$ cat config.mk
export PLATFORM = ihp-sg13g2
export DESIGN_NAME = instr_fetch_mem
export DESIGN_NICKNAME = d
export VERILOG_FILES = /design/src/rtl/instr_fetch_mem.sv
export SDC_FILE = /design/constraint.sdc
export NUM_CORES = 2
export LEC_CHECK = 0
export BUFFER_PORTS_ARGS = -buffer_cell sg13g2_buf_4
export CORE_UTILIZATION = 30
export CTS_BUF_LIST = sg13g2_buf_8
export DETAILED_ROUTE_END_ITERATION = 10
export HOLD_SLACK_MARGIN = 0.1
export SYNTH_ARGS = -nofsm -noshare
export SYNTH_HDL_FRONTEND = slang
export SYNTH_SLANG_ARGS = --single-unit
$ cat constraint.sdc
create_clock -name clk -period 4.2 [get_ports clk]
set_input_delay 0.84 -clock clk [delete_from_list [all_inputs] [get_ports clk]]
set_output_delay 0.84 -clock clk [all_outputs]
set_load 0.01 [all_outputs]
$ cat src/rtl/instr_fetch_mem.sv
// Loadable instruction memory with a one-deep registered fetch response stage.
// Optional IMEM_PARITY_EN adds an even-parity bit per word and the resp_perr output.
module instr_fetch_mem #(
   parameter int unsigned              ADDR_WIDTH = 8,
   parameter int unsigned              DATA_WIDTH = 9,
   parameter logic [DATA_WIDTH-1:0]    NOP_WORD   = '0
) (
   input  logic                  clk,
   input  logic                  rst_n,
   input  logic                  load_start,
   input  logic                  load_valid,
   input  logic [DATA_WIDTH-1:0] load_data,
   input  logic                  load_last,
   output logic                  load_ready,
   output logic [ADDR_WIDTH:0]   prog_len,
   input  logic                  req_valid,
   input  logic [ADDR_WIDTH-1:0] req_pc,
   output logic                  req_ready,
   output logic                  resp_valid,
   output logic [DATA_WIDTH-1:0] resp_instr,
   output logic                  resp_oor,
`ifdef IMEM_PARITY_EN
   output logic                  resp_perr,
`endif
   input  logic                  resp_ready,
   output logic                  state_run
);

   localparam int unsigned DEPTH = 2 ** ADDR_WIDTH;
   localparam int unsigned PW    = ADDR_WIDTH + 1;
`ifdef IMEM_PARITY_EN
   localparam int unsigned MW    = DATA_WIDTH + 1;
`else
   localparam int unsigned MW    = DATA_WIDTH;
`endif

   typedef enum logic [1:0] {
      S_IDLE = 2'd0,
      S_LOAD = 2'd1,
      S_RUN  = 2'd2
   } state_t;

   state_t              state;
   logic [PW-1:0]       wr_ptr;
   logic [MW-1:0]       mem [DEPTH];

   logic                load_fire_c;
   logic                load_at_end_c;
   logic                req_fire_c;
   logic                in_range_c;
   logic [MW-1:0]       wr_word_c;
   logic [MW-1:0]       rd_word_c;

   assign load_fire_c   = load_valid && load_ready;
   assign load_at_end_c = (wr_ptr == PW'(DEPTH - 1));
   assign req_ready     = state_run && (!resp_valid || resp_ready);
   assign req_fire_c    = req_valid && req_ready;
   assign in_range_c    = (PW'(req_pc) < prog_len);
   assign rd_word_c     = mem[req_pc];

`ifdef IMEM_PARITY_EN
   assign wr_word_c = {^load_data, load_data};
`else
   assign wr_word_c = load_data;
`endif

   // Storage array has no reset; stale words are masked by the prog_len bound.
   always_ff @(posedge clk) begin
      if (load_fire_c) begin
         mem[wr_ptr[ADDR_WIDTH-1:0]] <= wr_word_c;
      end
   end

   // Control FSM, load pointer and registered response stage.
   always_ff @(posedge clk or negedge rst_n) begin
      if (!rst_n) begin
         state      <= S_IDLE;
         wr_ptr     <= '0;
         prog_len   <= '0;
         load_ready <= 1'b0;
         state_run  <= 1'b0;
         resp_valid <= 1'b0;
         resp_instr <= '0;
         resp_oor   <= 1'b0;
`ifdef IMEM_PARITY_EN
         resp_perr  <= 1'b0;
`endif
      end else begin
         unique case (state)
            S_IDLE: begin
               if (load_start) begin
                  state      <= S_LOAD;
                  wr_ptr     <= '0;
                  prog_len   <= '0;
                  load_ready <= 1'b1;
               end
            end

            S_LOAD: begin
               if (load_fire_c) begin
                  prog_len <= prog_len + PW'(1);
                  // Pointer parks on the last address rather than wrapping.
                  if (!load_at_end_c) begin
                     wr_ptr <= wr_ptr + PW'(1);
                  end
                  if (load_last || load_at_end_c) begin
                     state      <= S_RUN;
                     load_ready <= 1'b0;
                     state_run  <= 1'b1;
                  end
               end
            end

            S_RUN: begin
               if (load_start) begin
                  state      <= S_LOAD;
                  wr_ptr     <= '0;
                  prog_len   <= '0;
                  load_ready <= 1'b1;
                  state_run  <= 1'b0;
                  resp_valid <= 1'b0;
`ifdef IMEM_PARITY_EN
                  resp_perr  <= 1'b0;
`endif
               end else if (req_fire_c) begin
                  resp_valid <= 1'b1;
                  resp_oor   <= !in_range_c;
                  resp_instr <= in_range_c ? rd_word_c[DATA_WIDTH-1:0] : NOP_WORD;
`ifdef IMEM_PARITY_EN
                  resp_perr  <= in_range_c && (^rd_word_c);
`endif
               end else if (resp_ready) begin
                  resp_valid <= 1'b0;
`ifdef IMEM_PARITY_EN
                  resp_perr  <= 1'b0;
`endif
               end
            end

            default: begin
               state      <= S_IDLE;
               load_ready <= 1'b0;
               state_run  <= 1'b0;
               resp_valid <= 1'b0;
            end
         endcase
      end
   end

endmodule

==> results.toml <==
[setup_path]
end_kind = "flip-flop"
cp.arrival_ps = 3380
critical_path.max_fanout = 8
cp.required_ps = 4600
path_class = "input port to flip-flop"
cp-start-kind = "input port"

[hold_path]
min_path_type = "flip-flop to flip-flop"

[pwr]
power_density_mw_per_mm2 = 205
total_power_mw = 46.4
pwr-share-seq = 0.661
clkPwrFrac = 0.277
p_comb_frac = 0.062
p_sw_frac = 0.169
p_int_mw = 38.6
ir_drop_mv = 11.7
power.leakage_nw = 29300
switchingPower_mw = 7.84

[logic_synthesis]
synthMuxAreaShare = 0.319
synth_comb_area_leader = "multiplexers"
synth-seq-area-share = 0.563
synth_top_area_frac = 0.563
synth_area_mm2 = 0.203
synth_compound_gate_area_share = 0.0195
synth_top_cells_by_area = "dfrbpq_1 56%, mux2_1 21%, mux4_1 11%"
netlist.top_cell.by_area = "dfrbpq_1"
yosys_warnings = 1
synth_xor_area_frac = 0.000357
postSynthCellCount = 7479
ys_ff_latch = 2336
yosysUniqueCellTypes = 37
syn_avg_cell_area_um2 = 27.2
yosys.area_share.simple = 0.0364

[clock_network]
clock_sinks = 2336
cts-resized-gates = 0
cts_setup_buffers = 0
cts_tree = "done"
htreeDepth = 6
cts_root_buf = "buf_8"
cts_buffers = 366
clockBufferDepth = 4
clk_latency_ps = 540
clk_pin_slew_ps = 40
ctsHoldBuffers = 0

[status]
status = "complete, no violations"

[timing]
rsz0062_at_grt = "false"
layout_setup_ws_ps = 1220
tightestPinTransition_ps = 1210
slew_headroom = 0.518
finalCritPeriodShare = 0.709
setup_tns_ps = 0
hold_viol = 0
drv_fanout = 0
max_freq_mhz = 336
setup_viol = 0
clock_skew_ps = 27.7
holdWs_ps = 292
min_period_ps = 2980
maxSlewViolCount = 0

[final_layout]
synthToLayoutAreaGrowth_pct = 11.4
final_cell_area_mm2 = 0.226
final_cells = 10500
drive_gt1_frac = 0.0583
utilization = 0.335
seq_area_mm2 = 0.114
nets = 10500
fillers = 41400
multi_input_area_mm2 = 0.0763

[route]
drt-total-wl_um = 468000
ant_nets = 0
drc = 0
drtPass1Iterations = 5
via_per_inst = 6.37
drt_iter0_drc = 4290
vias = 66600
routedWlPerCell_um = 44.7

[floorplanning]
tap_cells = 0
io_pins = 47
design.core.area_mm2 = 0.674
initial_core_util = 0.301
dieArea_mm2 = 0.736
rows = 217
die_y_um = 858
die_x_um = 858

[placement]
place_congestion = 0.504
dp_slack_ps = 562
placed_cells = 10100
postPlaceCellArea_mm2 = 0.217
dp_hpwl_um = 358000
portBuffers = 46

[global_routing]
grtUsageTotal = 0.0790
grt_start_max_net_pins = 9
grt_pass1_wl_um = 648000
grt_pass1_vias = 70800
antenna_found_initial = 12
overflow = 0

[run]
maxCapViolCount = 0
metal layers:
layer / GRT usage / routed length, um / share of wire / vias to the layer above
Metal2: 0.176 / 224000 / 0.48 / 31800
Metal5: 0.000409 / 1290 / 0.0028 / -
Metal3: 0.138 / 223000 / 0.48 / 1482
Metal4: 0.00508 / 19200 / 0.041 / 76
Metal1: - / - / - / 33300
synth_stat cells:
cell type / count
mux2_1: 2398
dfrbpq_1: 2336
mux4_1: 561
buf_1: 302
buf_4: 258
nor2_1: 225
nand2_1: 200
o21ai_1: 178
buf_8: 161
buf_2: 145
nand2b_1: 135
a22oi_1: 109
nand3_1: 96
a21oi_1: 61
nor3_1: 45
a221oi_1: 39
nor2b_1: 35
and2_1: 33
nand4_1: 33
buf_16: 26
or2_1: 22
inv_1: 14
nor4_1: 12
nor2_2: 11
nand2_2: 9
nand3b_1: 9
nor2b_2: 5
inv_2: 4
a21o_1: 3
nor3_2: 3
xor2_1: 3
and3_2: 2
xnor2_1: 2
and2_2: 1
and3_1: 1
or3_1: 1
tiehi: 1
cell families (layout without fill, tap and decap cells):
kind of cell / after synthesis / count (layout)
muxes: 2959 / 2959
DFF: 2336 / 2336
buffers and inverters: 910 / 1588
and+or+nand+nor: 878 / 878
AOI/OAI and AO/OA: 390 / 390
xor gates and xnor gates: 5 / 5
other: 1 / 2308
worst paths after layout:
check | startpoint | end | slack [ps] | cells after the start
max in group asynchronous | rst_n | resp_instr[7]$_DFFE_PN0P_ | 2960 | 3
min in group asynchronous | rst_n | resp_instr[4]$_DFFE_PN0P_ | 540 | 1
hold / removal | wr_ptr[8]$_DFFE_PN0P_ | wr_ptr[8]$_DFFE_PN0P_ | 290 | 2
hold reg to reg | wr_ptr[8]$_DFFE_PN0P_ | wr_ptr[8]$_DFFE_PN0P_ | 290 | 2
setup reg to reg | state[0]$_DFFE_PN0P_ | mem[160][2]$_DFFE_PP_ | 1280 | 7
setup / recovery | req_pc[4] | resp_instr[4]$_DFFE_PN0P_ | 1220 | 10
area by class of cell:
class	instances	area share
antenna	4	0.0000963
clock buffer	394	0.0411
clock inverter	2	0.0000722
inverter	18	0.000465
multi-input combinational	4232	0.337
sequential	2336	0.506
tie	2304	0.0739
timing repair buffer	1174	0.0409
power groups by stage:
stage               Sequential [mW]  Clock (mW)  Combinational [mW]
finish                         30.7        12.8                2.90
global route                   30.7        13.6                3.08
global placement               31.0           0                2.83
CTS                            30.7        12.8                2.84
floorplan                      30.9           0                2.06
detailed placement             31.0           0                2.84
placed cells by master, fill, tap and decap left out, types with 61 or more instances in the layout:
cell / n
o21ai_1: 178
nand2b_1: 135
nand2_1: 200
buf_8: 401
nand3_1: 96
tiehi: 2304
buf_2: 116
mux4_1: 561
a21oi_1: 61
dfrbpq_1: 2336
mux2_1: 2398
nor2_1: 225
buf_1: 994
a22oi_1: 109
sequential cells by signal (all words and copies together), names as in the netlist:
signal,count
mem,2304
state,2
resp_valid,1
state_run,1
prog_len,9
resp_instr,9
resp_oor,1
wr_ptr,9
worst max-delay path: stages:
cell and delay [ps]:
buf_4 110, inv_1 380, buf_1 440, buf_2 280, nand2_1 220, a21oi_1 360, a221oi_1 270, nand4_1 150
o21ai_1 150, o21ai_1 140
No activity file was read; power rests on OpenSTA's default activity.
